[config.mk]
export PLATFORM = asap7
export DESIGN_NAME = fetch_unit
export DESIGN_NICKNAME = d
export VERILOG_FILES = /design/src/rtl/cpu_types_pkg.sv /design/src/rtl/if_id_reg.sv /design/src/rtl/fetch_unit.sv
export SDC_FILE = /design/constraint.sdc
export NUM_CORES = 1
export LEC_CHECK = 0
export BUFFER_PORTS_ARGS = -buffer_cell BUFx2_ASAP7_75t_R
export CELL_PAD_IN_SITES_DETAIL_PLACEMENT = 0
export CELL_PAD_IN_SITES_GLOBAL_PLACEMENT = 2
export CORE_MARGIN = 1.2
export CORE_UTILIZATION = 39
export CORNER = BC
export DETAILED_ROUTE_END_ITERATION = 6
export GPL_TIMING_DRIVEN = 0
export PLACE_DENSITY_LB_ADDON = 0.1
export SKIP_LAST_GASP = 1
export SYNTH_ARGS = -nofsm -noshare
export SYNTH_HDL_FRONTEND = slang
export SYNTH_HIERARCHICAL = 1
export SYNTH_MINIMUM_KEEP_SIZE = 0
export SYNTH_SLANG_ARGS = --single-unit
export TNS_END_PERCENT = 10
[constraint.sdc]
# times in ps, capacitances in fF
create_clock -name CLK -period 585 [get_ports CLK]
set_clock_uncertainty 20 [all_clocks]
set_input_delay 117 -clock CLK [delete_from_list [all_inputs] [get_ports CLK]]
set_output_delay 117 -clock CLK [all_outputs]
set_load 1 [all_outputs]
[src/rtl/cpu_types_pkg.sv]
// Shared CPU datapath types: word type, decode next-PC select encoding and
// the fetch sequencer states, plus next-PC select helpers.
package cpu_types_pkg;

  typedef logic [31:0] word_t;

  typedef enum logic [2:0] {
    SEQ = 3'd0,
    JR  = 3'd2,
    JMP = 3'd3,
    BNE = 3'd4,
    BEQ = 3'd5
  } pcsrc_t;

  typedef enum logic [1:0] {
    FETCH  = 2'd0,
    HOLD   = 2'd1,
    HALTED = 2'd2
  } fetch_state_t;

  // Unlisted select codes (1, 6, 7) fall through to sequential fetch.
  function automatic logic redirect_taken(input logic [2:0] pcsrc,
                                          input logic       zero);
    logic taken;
    taken = 1'b0;
    case (pcsrc)
      JR, JMP: taken = 1'b1;
      BNE:     taken = ~zero;
      BEQ:     taken = zero;
      default: taken = 1'b0;
    endcase
    return taken;
  endfunction

  function automatic word_t redirect_target(input logic [2:0]  pcsrc,
                                            input word_t       pc4,
                                            input word_t       jr_target,
                                            input word_t       branch_offset,
                                            input logic [25:0] jump_index);
    word_t tgt;
    tgt = pc4 + branch_offset;
    case (pcsrc)
      JR:      tgt = jr_target;
      JMP:     tgt = {pc4[31:28], jump_index, 2'b00};
      default: tgt = pc4 + branch_offset;
    endcase
    return tgt;
  endfunction

endpackage

[src/rtl/if_id_reg.sv]
// IF/ID pipeline register: load on enable, flush clears only the valid bit,
// synchronous active-low reset clears everything.
module if_id_reg
  import cpu_types_pkg::*;
(
  input  logic  CLK,
  input  logic  nRST,
  input  logic  en,
  input  logic  flush,
  input  word_t imemload_in,
  input  word_t pc_plus4_in,
  output word_t imemload,
  output word_t pc_plus4,
  output logic  valid
);

  always_ff @(posedge CLK) begin
    if (!nRST) begin
      imemload <= '0;
      pc_plus4 <= '0;
      valid    <= 1'b0;
    end else if (flush) begin
      valid <= 1'b0;
    end else if (en) begin
      imemload <= imemload_in;
      pc_plus4 <= pc_plus4_in;
      valid    <= 1'b1;
    end
  end

endmodule

[src/rtl/fetch_unit.sv]
// Instruction fetch stage: PC, fetch sequencer with one-entry skid buffer,
// redirect/halt handling and IF/ID register. Optional FETCH_PERF_EN adds counters.
module fetch_unit
  import cpu_types_pkg::*;
#(
  parameter word_t PC_INIT = 32'h0000_0000
)
(
  input  logic        CLK,
  input  logic        nRST,
  output logic        iREN,
  output word_t       imemaddr,
  input  logic        ihit,
  input  word_t       imemload_in,
  input  logic        stall,
  input  logic [2:0]  PCsrc,
  input  logic        zero,
  input  word_t       rdat1,
  input  word_t       BranchAddr,
  input  logic [25:0] addr,
  input  logic        halt,
  output word_t       imemload,
  output word_t       pc_plus4,
  output logic        valid
`ifdef FETCH_PERF_EN
  ,
  output word_t       fetch_count,
  output word_t       stall_count
`endif
);

  fetch_state_t state;
  word_t        pc;
  word_t        pc_next4;
  word_t        skid_word;
  word_t        skid_pc4;
  logic         iren_q;

  logic         take_halt;
  logic         take_redirect;
  word_t        target;

  logic         ifid_en;
  logic         ifid_flush;
  word_t        ifid_word;
  word_t        ifid_pc4;

  assign imemaddr = pc;
  assign iREN     = iren_q;
  assign pc_next4 = pc + 32'd4;

  // valid is only ever 1 outside HALTED, so halt needs no state qualifier.
  assign take_halt     = halt && valid;
  assign take_redirect = !stall && valid && redirect_taken(PCsrc, zero);
  assign target        = redirect_target(PCsrc, pc_plus4, rdat1, BranchAddr, addr);

  always_comb begin
    ifid_en    = 1'b0;
    ifid_flush = 1'b0;
    ifid_word  = imemload_in;
    ifid_pc4   = pc_next4;
    case (state)
      FETCH: begin
        if (take_halt || take_redirect) begin
          ifid_flush = 1'b1;
        end else if (!stall) begin
          if (ihit) begin
            ifid_en = 1'b1;
          end else begin
            ifid_flush = 1'b1;
          end
        end
      end
      HOLD: begin
        ifid_word = skid_word;
        ifid_pc4  = skid_pc4;
        if (take_halt || take_redirect) begin
          ifid_flush = 1'b1;
        end else if (!stall) begin
          ifid_en = 1'b1;
        end
      end
      default: begin
        ifid_en    = 1'b0;
        ifid_flush = 1'b0;
      end
    endcase
  end

  always_ff @(posedge CLK) begin
    if (!nRST) begin
      state     <= FETCH;
      pc        <= PC_INIT;
      skid_word <= '0;
      skid_pc4  <= '0;
      iren_q    <= 1'b1;
    end else begin
      case (state)
        FETCH: begin
          if (take_halt) begin
            state  <= HALTED;
            iren_q <= 1'b0;
          end else if (take_redirect) begin
            pc <= target;
          end else if (stall) begin
            if (ihit) begin
              skid_word <= imemload_in;
              skid_pc4  <= pc_next4;
              state     <= HOLD;
              iren_q    <= 1'b0;
            end
          end else if (ihit) begin
            pc <= pc_next4;
          end
        end
        HOLD: begin
          // PC was held on capture, so pc_next4 equals the buffered PC+4.
          if (take_halt) begin
            state     <= HALTED;
            skid_word <= '0;
            skid_pc4  <= '0;
          end else if (take_redirect) begin
            pc        <= target;
            state     <= FETCH;
            iren_q    <= 1'b1;
            skid_word <= '0;
            skid_pc4  <= '0;
          end else if (!stall) begin
            pc        <= pc_next4;
            state     <= FETCH;
            iren_q    <= 1'b1;
            skid_word <= '0;
            skid_pc4  <= '0;
          end
        end
        HALTED: begin
          iren_q <= 1'b0;
        end
        default: begin
          state  <= FETCH;
          iren_q <= 1'b1;
        end
      endcase
    end
  end

  if_id_reg u_if_id_reg (
    .CLK         (CLK),
    .nRST        (nRST),
    .en          (ifid_en),
    .flush       (ifid_flush),
    .imemload_in (ifid_word),
    .pc_plus4_in (ifid_pc4),
    .imemload    (imemload),
    .pc_plus4    (pc_plus4),
    .valid       (valid)
  );

`ifdef FETCH_PERF_EN
  always_ff @(posedge CLK) begin
    if (!nRST) begin
      fetch_count <= '0;
      stall_count <= '0;
    end else begin
      if (ifid_en) begin
        fetch_count <= fetch_count + 32'd1;
      end
      if ((state == FETCH && iren_q && !ihit) || state == HOLD) begin
        stall_count <= stall_count + 32'd1;
      end
    end
  end
`endif

endmodule

[asap7_excerpts/config.mk]
# Some lines of asap7/config.mk
# The design's config.mk overrides what is set with ?=.
export DONT_USE_CELLS          = *x1p*_ASAP7* *xp*_ASAP7*
export DONT_USE_CELLS          += SDF* ICG*
export PLACE_DENSITY ?= 0.60
export MIN_ROUTING_LAYER       ?= M2
export MIN_CLK_ROUTING_LAYER   ?= M4
export MAX_ROUTING_LAYER       ?= M7
[asap7_excerpts/tech.lef]
# Some lines of asap7/lef/asap7_tech_1x_201209.lef
LAYER M1
  TYPE ROUTING ;
  DIRECTION VERTICAL ;
  PITCH 0.036 ;
  WIDTH 0.018 ;
END M1
LAYER M2
  TYPE ROUTING ;
  DIRECTION HORIZONTAL ;
  WIDTH 0.018 ;
  PITCH 0.045 0.036 ;
END M2
LAYER M3
  TYPE ROUTING ;
  DIRECTION VERTICAL ;
  PITCH 0.036 ;
  WIDTH 0.018 ;
END M3
LAYER M4
  TYPE ROUTING ;
  DIRECTION HORIZONTAL ;
  PITCH 0.048 ;
  WIDTH 0.024 ;
END M4
LAYER M5
  TYPE ROUTING ;
  DIRECTION VERTICAL ;
  PITCH 0.048 ;
  WIDTH 0.024 ;
END M5
LAYER M6
  TYPE ROUTING ;
  DIRECTION HORIZONTAL ;
  PITCH 0.064 ;
  WIDTH 0.032 ;
END M6
LAYER M7
  TYPE ROUTING ;
  DIRECTION VERTICAL ;
  PITCH 0.064 ;
  WIDTH 0.032 ;
  TYPE ROUTING ;
  DIRECTION VERTICAL ;
END M7
# Some lines of asap7/lef/asap7sc7p5t_28_R_1x_220121a.lef
SITE asap7sc7p5t
  CLASS CORE ;
  SIZE 0.054 BY 0.270 ;
END asap7sc7p5t
[asap7_excerpts/setRC.tcl]
# Some lines of asap7/setRC.tcl
# Resistance in kohm and capacitance in fF, per um of wire. Final timing uses extracted values instead.
set_layer_rc -layer M2 -resistance 4.62311E-02 -capacitance 1.84542E-01
set_layer_rc -layer M3 -resistance 3.63251E-02 -capacitance 1.53955E-01
set_layer_rc -layer M4 -resistance 2.03083E-02 -capacitance 1.89434E-01
set_layer_rc -layer M5 -resistance 1.93005E-02 -capacitance 1.71593E-01
set_layer_rc -layer M6 -resistance 1.18619E-02 -capacitance 1.76146E-01
set_layer_rc -layer M7 -resistance 1.25311E-02 -capacitance 1.47030E-01
set_wire_rc -signal -resistance 3.23151E-02 -capacitance 1.73323E-01
set_wire_rc -clock -resistance 5.13971E-02 -capacitance 1.44549E-01
[asap7_excerpts/cells.lib]
/* Parts of the Liberty data used for synthesis and timing (excerpt, values as in the source).
   Cells: for some kinds of gate, the type with the most total area after synthesis. Some cells of
   the worst setup path after synthesis are included. Some of that path's arcs have their delay
   table, with only the index points near the path's slews and loads. The other tables are samples,
   cut to their first index points. All files have the units and conditions of the first. Everything
   else is left out. */
/* asap7/lib/NLDM/asap7sc7p5t_AO_RVT_FF_nldm_211120.lib.gz */
library (asap7sc7p5t_AO_RVT_FF_nldm_211120) {
  delay_model : table_lookup;
  capacitive_load_unit (1,ff);
  leakage_power_unit : "1pW";
  time_unit : "1ps";
  voltage_unit : "1V";
  nom_temperature : 0;
  nom_voltage : 0.77;
  operating_conditions (PVT_0P77V_0C) {
    process : 1;
    temperature : 0;
    voltage : 0.77;
  }
  cell (AO21x1_ASAP7_75t_R) {
    area : 0.08748;
    leakage_power () {
      value : 82.0151;
    }
    pin (Y) {
      direction : output;
      function : "(A1 * A2) + (B)";
    }
    pin (A1) {
      direction : input;
      capacitance : 0.620008;
    }
    pin (A2) {
      direction : input;
      capacitance : 0.634173;
    }
    pin (B) {
      direction : input;
      capacitance : 0.634463;
    }
  }
}
/* asap7/lib/NLDM/asap7sc7p5t_INVBUF_RVT_FF_nldm_220122.lib.gz */
library (asap7sc7p5t_INVBUF_RVT_FF_nldm_211120) {
  lu_table_template (delay_template_7x7_x1) {
    variable_1 : input_net_transition;
    variable_2 : total_output_net_capacitance;
  }
  cell (BUFx2_ASAP7_75t_R) {
    area : 0.0729;
    pin (Y) {
      direction : output;
      function : "A";
      timing () {
        related_pin : "A";
        timing_sense : positive_unate;
        timing_type : combinational;
        cell_rise (delay_template_7x7_x1) {
          index_1 ("5, 10, 20");
          index_2 ("5.76, 11.52, 23.04");
          values ( \
            "19.2469, 27.0069, 42.2618", \
            "20.7855, 28.5441, 43.7948", \
            "23.4934, 31.2509, 46.5124" \
          );
        }
      }
    }
    pin (A) {
      direction : input;
      capacitance : 0.577042;
    }
  }
  cell (INVx4_ASAP7_75t_R) {
    area : 0.08748;
    pin (Y) {
      direction : output;
      function : "!A";
      timing () {
        related_pin : "A";
        timing_sense : negative_unate;
        timing_type : combinational;
        cell_fall (delay_template_7x7_x1) {
          index_1 ("20, 40, 80, 160");
          index_2 ("5.76, 11.52, 23.04");
          values ( \
            "9.94438, 14.2799, 21.2275", \
            "12.7233, 18.5092, 27.2137", \
            "16.0549, 23.7121, 35.4565", \
            "19.9638, 30.1492, 45.7458" \
          );
        }
      }
    }
    pin (A) {
      direction : input;
      capacitance : 2.5933;
    }
  }
}
/* asap7/lib/NLDM/asap7sc7p5t_OA_RVT_FF_nldm_211120.lib.gz */
library (asap7sc7p5t_OA_RVT_FF_nldm_211120) {
  lu_table_template (delay_template_7x7_x1) {
    variable_1 : input_net_transition;
    variable_2 : total_output_net_capacitance;
  }
  power_lut_template (power_template_7x7_x1) {
    variable_1 : input_transition_time;
    variable_2 : total_output_net_capacitance;
  }
  cell (OA211x2_ASAP7_75t_R) {
    area : 0.11664;
    leakage_power () {
      value : 109.87;
    }
    pin (Y) {
      direction : output;
      function : "(A1 * B * C) + (A2 * B * C)";
      internal_power () {
        related_pin : "C";
        when : "(!A1 * A2 * B)";
        rise_power (power_template_7x7_x1) {
          index_1 ("5, 10");
          index_2 ("1.44, 2.88");
          values ( \
            "0.241871, 0.248194", \
            "0.239628, 0.245737" \
          );
        }
      }
    }
    pin (A1) {
      direction : input;
      capacitance : 0.541166;
    }
    pin (A2) {
      direction : input;
      capacitance : 0.570419;
    }
    pin (B) {
      direction : input;
      capacitance : 0.437017;
    }
    pin (C) {
      direction : input;
      capacitance : 0.447261;
    }
  }
  cell (OA21x2_ASAP7_75t_R) {
    area : 0.10206;
    pin (Y) {
      direction : output;
      function : "(A1 * B) + (A2 * B)";
      timing () {
        related_pin : "A1";
        timing_sense : positive_unate;
        timing_type : combinational;
        cell_rise (delay_template_7x7_x1) {
          index_1 ("10, 20");
          index_2 ("1.44, 2.88, 5.76");
          values ( \
            "17.2546, 19.8084, 24.1784", \
            "20.0816, 22.6091, 26.9702" \
          );
        }
      }
    }
    pin (A1) {
      direction : input;
      capacitance : 0.618357;
    }
    pin (A2) {
      direction : input;
      capacitance : 0.64849;
    }
    pin (B) {
      direction : input;
      capacitance : 0.636321;
    }
  }
}
/* asap7/lib/NLDM/asap7sc7p5t_SIMPLE_RVT_FF_nldm_211120.lib.gz */
library (asap7sc7p5t_SIMPLE_RVT_FF_nldm_250407) {
  lu_table_template (delay_template_7x7) {
    variable_1 : input_net_transition;
    variable_2 : total_output_net_capacitance;
  }
  cell (AND2x2_ASAP7_75t_R) {
    area : 0.08748;
    cell_leakage_power : 91.3895;
    leakage_power () {
      value : 91.3895;
    }
    pin (Y) {
      direction : output;
      function : "(A * B)";
    }
    pin (A) {
      direction : input;
      capacitance : 0.565527;
    }
    pin (B) {
      direction : input;
      capacitance : 0.577011;
    }
  }
  cell (NAND2x1_ASAP7_75t_R) {
    area : 0.08748;
    pin (Y) {
      direction : output;
      function : "(!A) + (!B)";
      timing () {
        related_pin : "B";
        timing_sense : negative_unate;
        timing_type : combinational;
        cell_fall (delay_template_7x7) {
          index_1 ("10, 20");
          index_2 ("1.44, 2.88");
          values ( \
            "8.04685, 11.0664", \
            "9.95867, 13.8238" \
          );
        }
      }
    }
    pin (A) {
      direction : input;
      capacitance : 1.07898;
    }
    pin (B) {
      direction : input;
      capacitance : 1.08055;
    }
  }
  cell (OR3x1_ASAP7_75t_R) {
    area : 0.08748;
    pin (Y) {
      direction : output;
      function : "(A) + (B) + (C)";
      timing () {
        related_pin : "A";
        timing_sense : positive_unate;
        timing_type : combinational;
        cell_fall (delay_template_7x7) {
          index_1 ("5, 10, 20");
          index_2 ("0.72, 1.44");
          values ( \
            "17.9991, 20.5635", \
            "19.2306, 21.7854", \
            "22.079, 24.6317" \
          );
        }
      }
    }
    pin (A) {
      direction : input;
      capacitance : 0.653695;
    }
    pin (B) {
      direction : input;
      capacitance : 0.613187;
    }
    pin (C) {
      direction : input;
      capacitance : 0.646268;
    }
  }
}
/* asap7/lib/NLDM/asap7sc7p5t_SEQ_RVT_FF_nldm_220123.lib */
library (asap7sc7p5t_SEQ_RVT_FF_nldm_220123) {
  power_lut_template (passive_power_template_7x1) {
    variable_1 : input_transition_time;
  }
  cell (DFFHQNx1_ASAP7_75t_R) {
    area : 0.2916;
    leakage_power () {
      value : 150.698;
    }
    pin (QN) {
      direction : output;
      function : "IQN";
    }
    pin (CLK) {
      direction : input;
      capacitance : 0.52201;
      internal_power () {
        when : "(!D * !QN)";
        fall_power (passive_power_template_7x1) {
          index_1 ("5, 10, 20");
          values ( \
            "0.729938, 0.724046, 0.718802" \
          );
        }
      }
    }
    pin (D) {
      direction : input;
      capacitance : 0.62135;
    }
    ff (IQN,IQNN) {
      clocked_on : "CLK";
      next_state : "!D";
    }
  }
}
## Yosys cells after proc, flatten, opt, wreduce, memory -nomap -nowiden

Cells that the tools add are included.

- Register bits: 164
- Input bits: 131
- Output and inout bits: 98

- $add $sub $neg: 2
- Equality and inequality tests: 18
- Multiplexer cells: 51
- Bitwise operators: 4
- Reductions and logical operators: 14

Operator list:

| kind | number |
|---|---|
| 2-to-1 mux 32 bit | 19 |
| case mux 32 bit (2 select lines) | 4 |
| adder 32 x 3 -> 32 bit (second input constant) | 1 |
| adder 32 bit | 1 |
| != test 3 bit (second input constant) | 6 |
| 2-to-1 mux 1 bit | 16 |
| 2-to-1 mux 2 bit | 7 |
| AND reduction 6 bit | 2 |
| != test 2 bit (second input constant) | 5 |
| AND reduction 5 bit | 2 |
| equality test 3 x 2 -> 1 bit (second input constant) | 2 |
| equality test 3 bit (second input constant) | 2 |
| case mux 1 bit (3 select lines) | 2 |
| case mux 2 bit (3 select lines) | 1 |
| != test 4 bit (second input constant) | 1 |
| NOT 1 bit | 4 |
| case mux 1 bit (2 select lines) | 2 |
| OR reduction 2 bit | 2 |
| logical AND 1 bit | 3 |
| equality test 2 x 1 -> 1 bit (second input constant) | 1 |
| equality test 2 bit (second input constant) | 1 |
| logical NOT 2 bit | 1 |
| AND reduction 2 bit | 1 |
| nonzero test 2 bit | 1 |
| other kinds (2) | 2 |

## Logic depth before layout (Yosys ltp)

- Depth after elaboration: 9
- Depth in mapped cells: 11
- Depth with buffers taken out: 11

## Modules after synthesis

Netlist, hierarchy kept.

By module, submodules not included:

| module | instances | cells an instance | area an instance (sq um) | sequential area each (sq um) |
|---|---|---|---|---|
| fetch_unit | 1 | 1197 | 134.952 | 28.868 |
| if_id_reg | 1 | 289 | 38.185 | 18.954 |

## Least setup slack after synthesis

No wires, ideal clock.

- Path type: input-to-reg
- Start point: input port PCsrc[0]
- End point: register u_if_id_reg.pc_plus4[10]
- Setup time: 10.1 ps
- Arrival time: 333.1 ps
- Data required time: 554.9 ps
- Slack: 221.8 ps
- Cell stages on the path: 11
- Path buffers: 2
- Cells stage by stage: BUFx2 XNOR2x2 AND3x1 OA21x2 OA21x2 NAND2x1 INVx1 INVx4 BUFx6f OR3x1 OA211x2

- Elaborated cells between the ends (all ways): 16
- Classes of those cells: 4 x eq/ne; 7 x mux; 1 x bitwise; 4 x reduce/logical

RTL lines:

| what | line | RTL |
|---|---|---|
| from (decl) | fetch_unit.sv:16 | `input logic [2:0] PCsrc,` |
| equality test 3 x 2 -> 1 bit | cpu_types_pkg.sv:26 | `case (pcsrc)` |
| OR reduction 2 bit | cpu_types_pkg.sv:26 |  |
| case mux 1 bit (3 select lines) * | cpu_types_pkg.sv:26 |  |
| logical AND 1 bit * | fetch_unit.sv:54 | `assign take_redirect = !stall && valid && redirect_taken(PCsrc, zero);` |
| logical OR 1 bit * | fetch_unit.sv:64, fetch_unit.sv:77 |  |
| 2-to-1 mux 1 bit, on equally long branches | fetch_unit.sv:77, fetch_unit.sv:64 |  |
| case mux 1 bit (2 select lines) * | fetch_unit.sv:62 | `case (state)` |
| via ifid_en | fetch_unit.sv:43 | `logic ifid_en;` |
| AND reduction 2 bit (no line) * | n/a |  |
| to (signal assigned) | if_id_reg.sv:26 | `pc_plus4 <= pc_plus4_in;` |
| to (decl) | if_id_reg.sv:13 | `output word_t pc_plus4,` |

The timed path passes the listed nets; every way through them passes the cells marked *.
A chain may end at the register's enable or synchronous reset.

## Final worst setup path

- Start point: register pc[3] (netlist: imemaddr[3])
- End point: register u_if_id_reg.pc_plus4[31]

- Word-level cells in the longest chain between the ends: 2

RTL lines:

| what | line | RTL |
|---|---|---|
| from (decl) | fetch_unit.sv:33 | `word_t pc;` |
| from (signal assigned) | fetch_unit.sv:104 | `pc <= target;` |
| from (signal assigned) | fetch_unit.sv:113 | `pc <= pc_next4;` |
| from (signal assigned) | fetch_unit.sv:123 | `pc <= target;` |
| adder 32 x 3 -> 32 bit | fetch_unit.sv:50 | `assign pc_next4 = pc + 32'd4;` |
| 2-to-1 mux 32 bit | fetch_unit.sv:62 |  |
| via ifid_pc4[31] | fetch_unit.sv:46 | `word_t ifid_pc4;` |

The timed path passes the listed nets, and every way through them passes these cells.

## The excerpt's cells in the synthesized netlist

Instances and area:

| library cell | number | area (sq um) |
|---|---|---|
| DFFHQNx1 | 164 | 47.822 |
| OA211x2 | 154 | 17.963 |
| AO21x1 | 205 | 17.933 |
| AND2x2 | 92 | 8.048 |
| OR3x1 | 91 | 7.961 |
| BUFx2 | 92 | 6.707 |
| NAND2x1 | 51 | 4.461 |
| OA21x2 | 40 | 4.082 |
| INVx4 | 1 | 0.087 |
| other types (29) | 596 | 58.072 |
| total | 1486 | 173.138 |

## Worst setup path after synthesis, arc by arc

No wires, ideal clock.

- Path type: input-to-reg
- Arrival at the input port: 117.0 ps

Arc by arc:

| library cell | pins | edges | slew at the input (ps) | fanout | load (fF) | arc delay (ps) |
|---|---|---|---|---|---|---|
| BUFx2 | A->Y | rise->rise | 0.0 | 10 | 6.30 | 18.4 |
| XNOR2x2 | A->Y | rise->rise | 21.5 | 1 | 0.65 | 22.9 |
| AND3x1 | C->Y | rise->rise | 6.8 | 1 | 0.65 | 17.1 |
| OA21x2 | A2->Y | rise->rise | 8.7 | 5 | 4.11 | 20.6 |
| OA21x2 | A1->Y | rise->rise | 16.7 | 3 | 2.73 | 21.4 |
| NAND2x1 | B->Y | rise->fall | 12.6 | 4 | 2.47 | 10.8 |
| INVx1 | A->Y | fall->rise | 15.3 | 7 | 6.99 | 25.2 |
| INVx4 | A->Y | rise->fall | 43.6 | 10 | 10.43 | 17.8 |
| BUFx6f | A->Y | fall->fall | 22.5 | 10 | 6.52 | 19.0 |
| OR3x1 | A->Y | fall->fall | 9.4 | 1 | 0.43 | 18.1 |
| OA211x2 | B->Y | fall->fall | 7.1 | 1 | 0.62 | 24.6 |

- Arrival time: 333.1 ps
- Data required time: 554.9 ps
- Slack: 221.8 ps

==> results.json <==
{
  "relSlewSlack_pct": 76.9,
  "hold_buffers": 0,
  "setup_viol": 0,
  "arrival_ps": 390,
  "initial_core_util_pct": 39.6,
  "routabilityCongestion": 0.582,
  "critPathKind": "register to register",
  "first_pass_iters": 6,
  "grt_start_max_net_pins": 17,
  "start_kind": "register",
  "pre_cts_slack_ps": 183,
  "viasPerCell": 7.93,
  "r2r-end": "u_if_id_reg/pc_plus4[31]",
  "max_cap_violations": 0,
  "ys.flop_type": "DFFHQNx1",
  "fp.coreArea_um2": 437,
  "dr_wl_m3_mm": 2.76,
  "postCtsSetupBuffers": 0,
  "rsz0062_at_grt": "false",
  "switching_power_mw": 0.427,
  "areaGrowthSynthToFinish_pct": 15.5,
  "nets": 1864,
  "clock_sinks": 164,
  "fmax_ghz": 2.88,
  "final_area_um2": 200,
  "cts-root-buf": "BUFx4",
  "clkTransAtPathRegs_ps": 14,
  "cts_resized": 0,
  "report.final.slew_viol_count": 0,
  "synthCells": 1486,
  "min_path_cells": 2,
  "worst_pin_slew_ps": 74.0,
  "synth_warnings": 33,
  "synth_common_cells": "AO21x1 (205), INVx1 (181), DFFHQNx1 (164)",
  "place_hpwl_mm": 4.54,
  "drt_iter0_drc": 379,
  "holdWs_ps": 28.6,
  "synth.area.top_cells": "DFFHQNx1 (28%), OA211x2 (10%), AO21x1 (10%), AND2x2 (4.6%), OR3x1 (4.6%)",
  "antenna_cells": 0,
  "p_clk_share_pct": 31.3,
  "synth.largest_area_cell": "DFFHQNx1",
  "dp.cells": 1867,
  "powerDensity_nw_per_um2": 6840,
  "r2r_slack_ps": 238,
  "grt_overflow": 0,
  "power_leakage_nw": 139,
  "wl_m4_um": 447,
  "cts_tree": "done",
  "synthesis.nets": 1618,
  "yosysTopAreaCellShare_pct": 27.6,
  "seq_power_share_pct": 35.9,
  "layout_setup_ws_ps": 238,
  "synthArstFlopShare_pct": 0,
  "hp-class": "register to register",
  "pwr-share-comb_pct": 32.8,
  "die_w_um": 23.5,
  "synth_area_per_cell_um2": 0.117,
  "power.internal_mw": 0.941,
  "status": "finished clean",
  "cts-htree-levels": 4,
  "cts_buffers": 17,
  "setup_tns_ps": 0,
  "drive_gt1_share_pct": 45.6,
  "io_pins": 229,
  "min_from": "skid_pc4[19]",
  "finalCriticalPeriod_ps": 347,
  "vias": 15100,
  "place.port_buffers": 227,
  "die-area_um2": 551,
  "yosysSeqAreaShare_pct": 27.6,
  "clockBufferDepth": 2,
  "seqCellArea_um2": 47.8,
  "nFillCells": 2498,
  "synth.most_common_cell": "AO21x1",
  "drc": 0,
  "wl_m2_mm": 2.24,
  "ant_nets": 0,
  "ys_types": 38,
  "clock_latency_ps": 66,
  "fp.dieH_um": 23.5,
  "grt_pass1_vias": 13600,
  "grt_pass1_wl_mm": 8.06,
  "multiInputGateArea_um2": 108,
  "grt_util_all_layers_pct": 11.8,
  "layout.cells.non_filler": 1899,
  "totalWireLength_mm": 5.61,
  "setup.worst_path.end_class": "register",
  "min_to": "skid_pc4[19]",
  "path_max_fanout": 10,
  "reg2reg_depth": 10,
  "hold_viol": 0,
  "fp-row-count": 77,
  "crit_required_ps": 628,
  "dpl-instance-area_um2": 194,
  "irDropWorstVdd_uv": 3830,
  "syn_area_um2": 173,
  "p_sw_share_pct": 31.2,
  "final.period_utilization_pct": 59.3,
  "ys_ff_latch": 164,
  "timing.rr.start": "imemaddr[3]",
  "wl_per_cell_um": 2.95
}
placed cells by master (no fill, tap or decap), drive strengths merged, types with 2 or more instances in the layout:
master  netlist  final
AOI21        19     19
OR2          37     37
OA21         40     40
MAJ          25     25
OR4          11     11
AO32         15     15
OA211       154    154
AND4         16     16
OAI22         2      2
DFFHQN      164    164
BUF         107    355
AO31          3      3
XNOR2        33     33
AO22         11     11
AO21        205    205
AND3         89     89
NAND2        51     51
OA22          2      2
AND2         93     93
AOI211       11     11
AO221        20     20
AND5          3      3
INV         182    193
OAI21        27     27
AO211         3      3
NOR2         23     23
OR5           5      5
OR3          91     91
XOR2         39     39
worst max-delay path by stage:
stage / from / end / slack (ps) / cells past startpoint
6_report: imemaddr[3] / u_if_id_reg/pc_plus4[31] / 238 / 10
5_1_grt: imemaddr[3] / u_if_id_reg/pc_plus4[31] / 233 / 10
4_1_cts: imemaddr[3] / u_if_id_reg/pc_plus4[31] / 240 / 10
3_5_place_dp: PCsrc[0] / u_if_id_reg/pc_plus4[29] / 183 / 11
3_3_place_gp: PCsrc[0] / u_if_id_reg/pc_plus4[21] / 182 / 11
2_1_floorplan: PCsrc[0] / u_if_id_reg/pc_plus4[10] / 222 / 11
power by group through the flow:
stage	Clock, mW	Combinational (mW)	Sequential, mW
detailed placement	0	0.448	0.504
global route	0.443	0.469	0.492
finish	0.429	0.449	0.491
floorplan	0	0.346	0.503
CTS	0.432	0.449	0.491
global placement	0	0.448	0.504
area by class of cell:
cell class,instances,area share (%)
inverter,182,4.00
tap,154,2.25
clock buffer,21,2.36
buffer,107,4.45
multi-input combinational,1033,54.2
timing repair buffer,227,8.28
sequential,164,23.9
clock inverter,11,0.518
through the flow:
| step | power, mW | util (%) |
|---|---|---|
| after floorplan | 0.849 | - |
| after global placement | 0.951 | 44.5 |
| after detailed placement | 0.952 | 44.5 |
| after CTS | 1.37 | 45.8 |
| after global routing | 1.40 | 45.8 |
| final | 1.37 | 45.8 |
sequential cells by signal, indices dropped and copies added, names as in the netlist:
name and count:
u_if_id_reg/valid 1, imemaddr 32, u_if_id_reg/imemload 32, state 2, skid_pc4 32, skid_word 32
u_if_id_reg/pc_plus4 32, iREN 1
cell families after synthesis:
kind of cell	after synthesis	share of synthesized area, %
compound gates	514	32.2
simple gates	421	21.8
buf+inv	289	9.76
flops	164	27.6
xor+xnor	72	6.68
fa+ha+maj	26	2.01
critical path, cell delays in order (launching register included):
cell and delay, ps:
DFFHQNx1 54, OR5x1 46, OR4x1 32, BUFx6f 17, OR3x1 29, OR3x1 32, NOR2x1 11, XNOR2x2 32
AO21x1 20, OR3x1 20, OA211x2 25
per-layer routing:
metal	global-route usage, %	share of wire, %	up-vias
M5	2.68	2.7	0
M1	-	-	5726
M2	26.8	40	8352
M7	0	0	-
M6	0	0	0
M3	24.7	49	838
M4	2.98	8.0	150
Note: power is estimated with default switching activity, not from simulation.
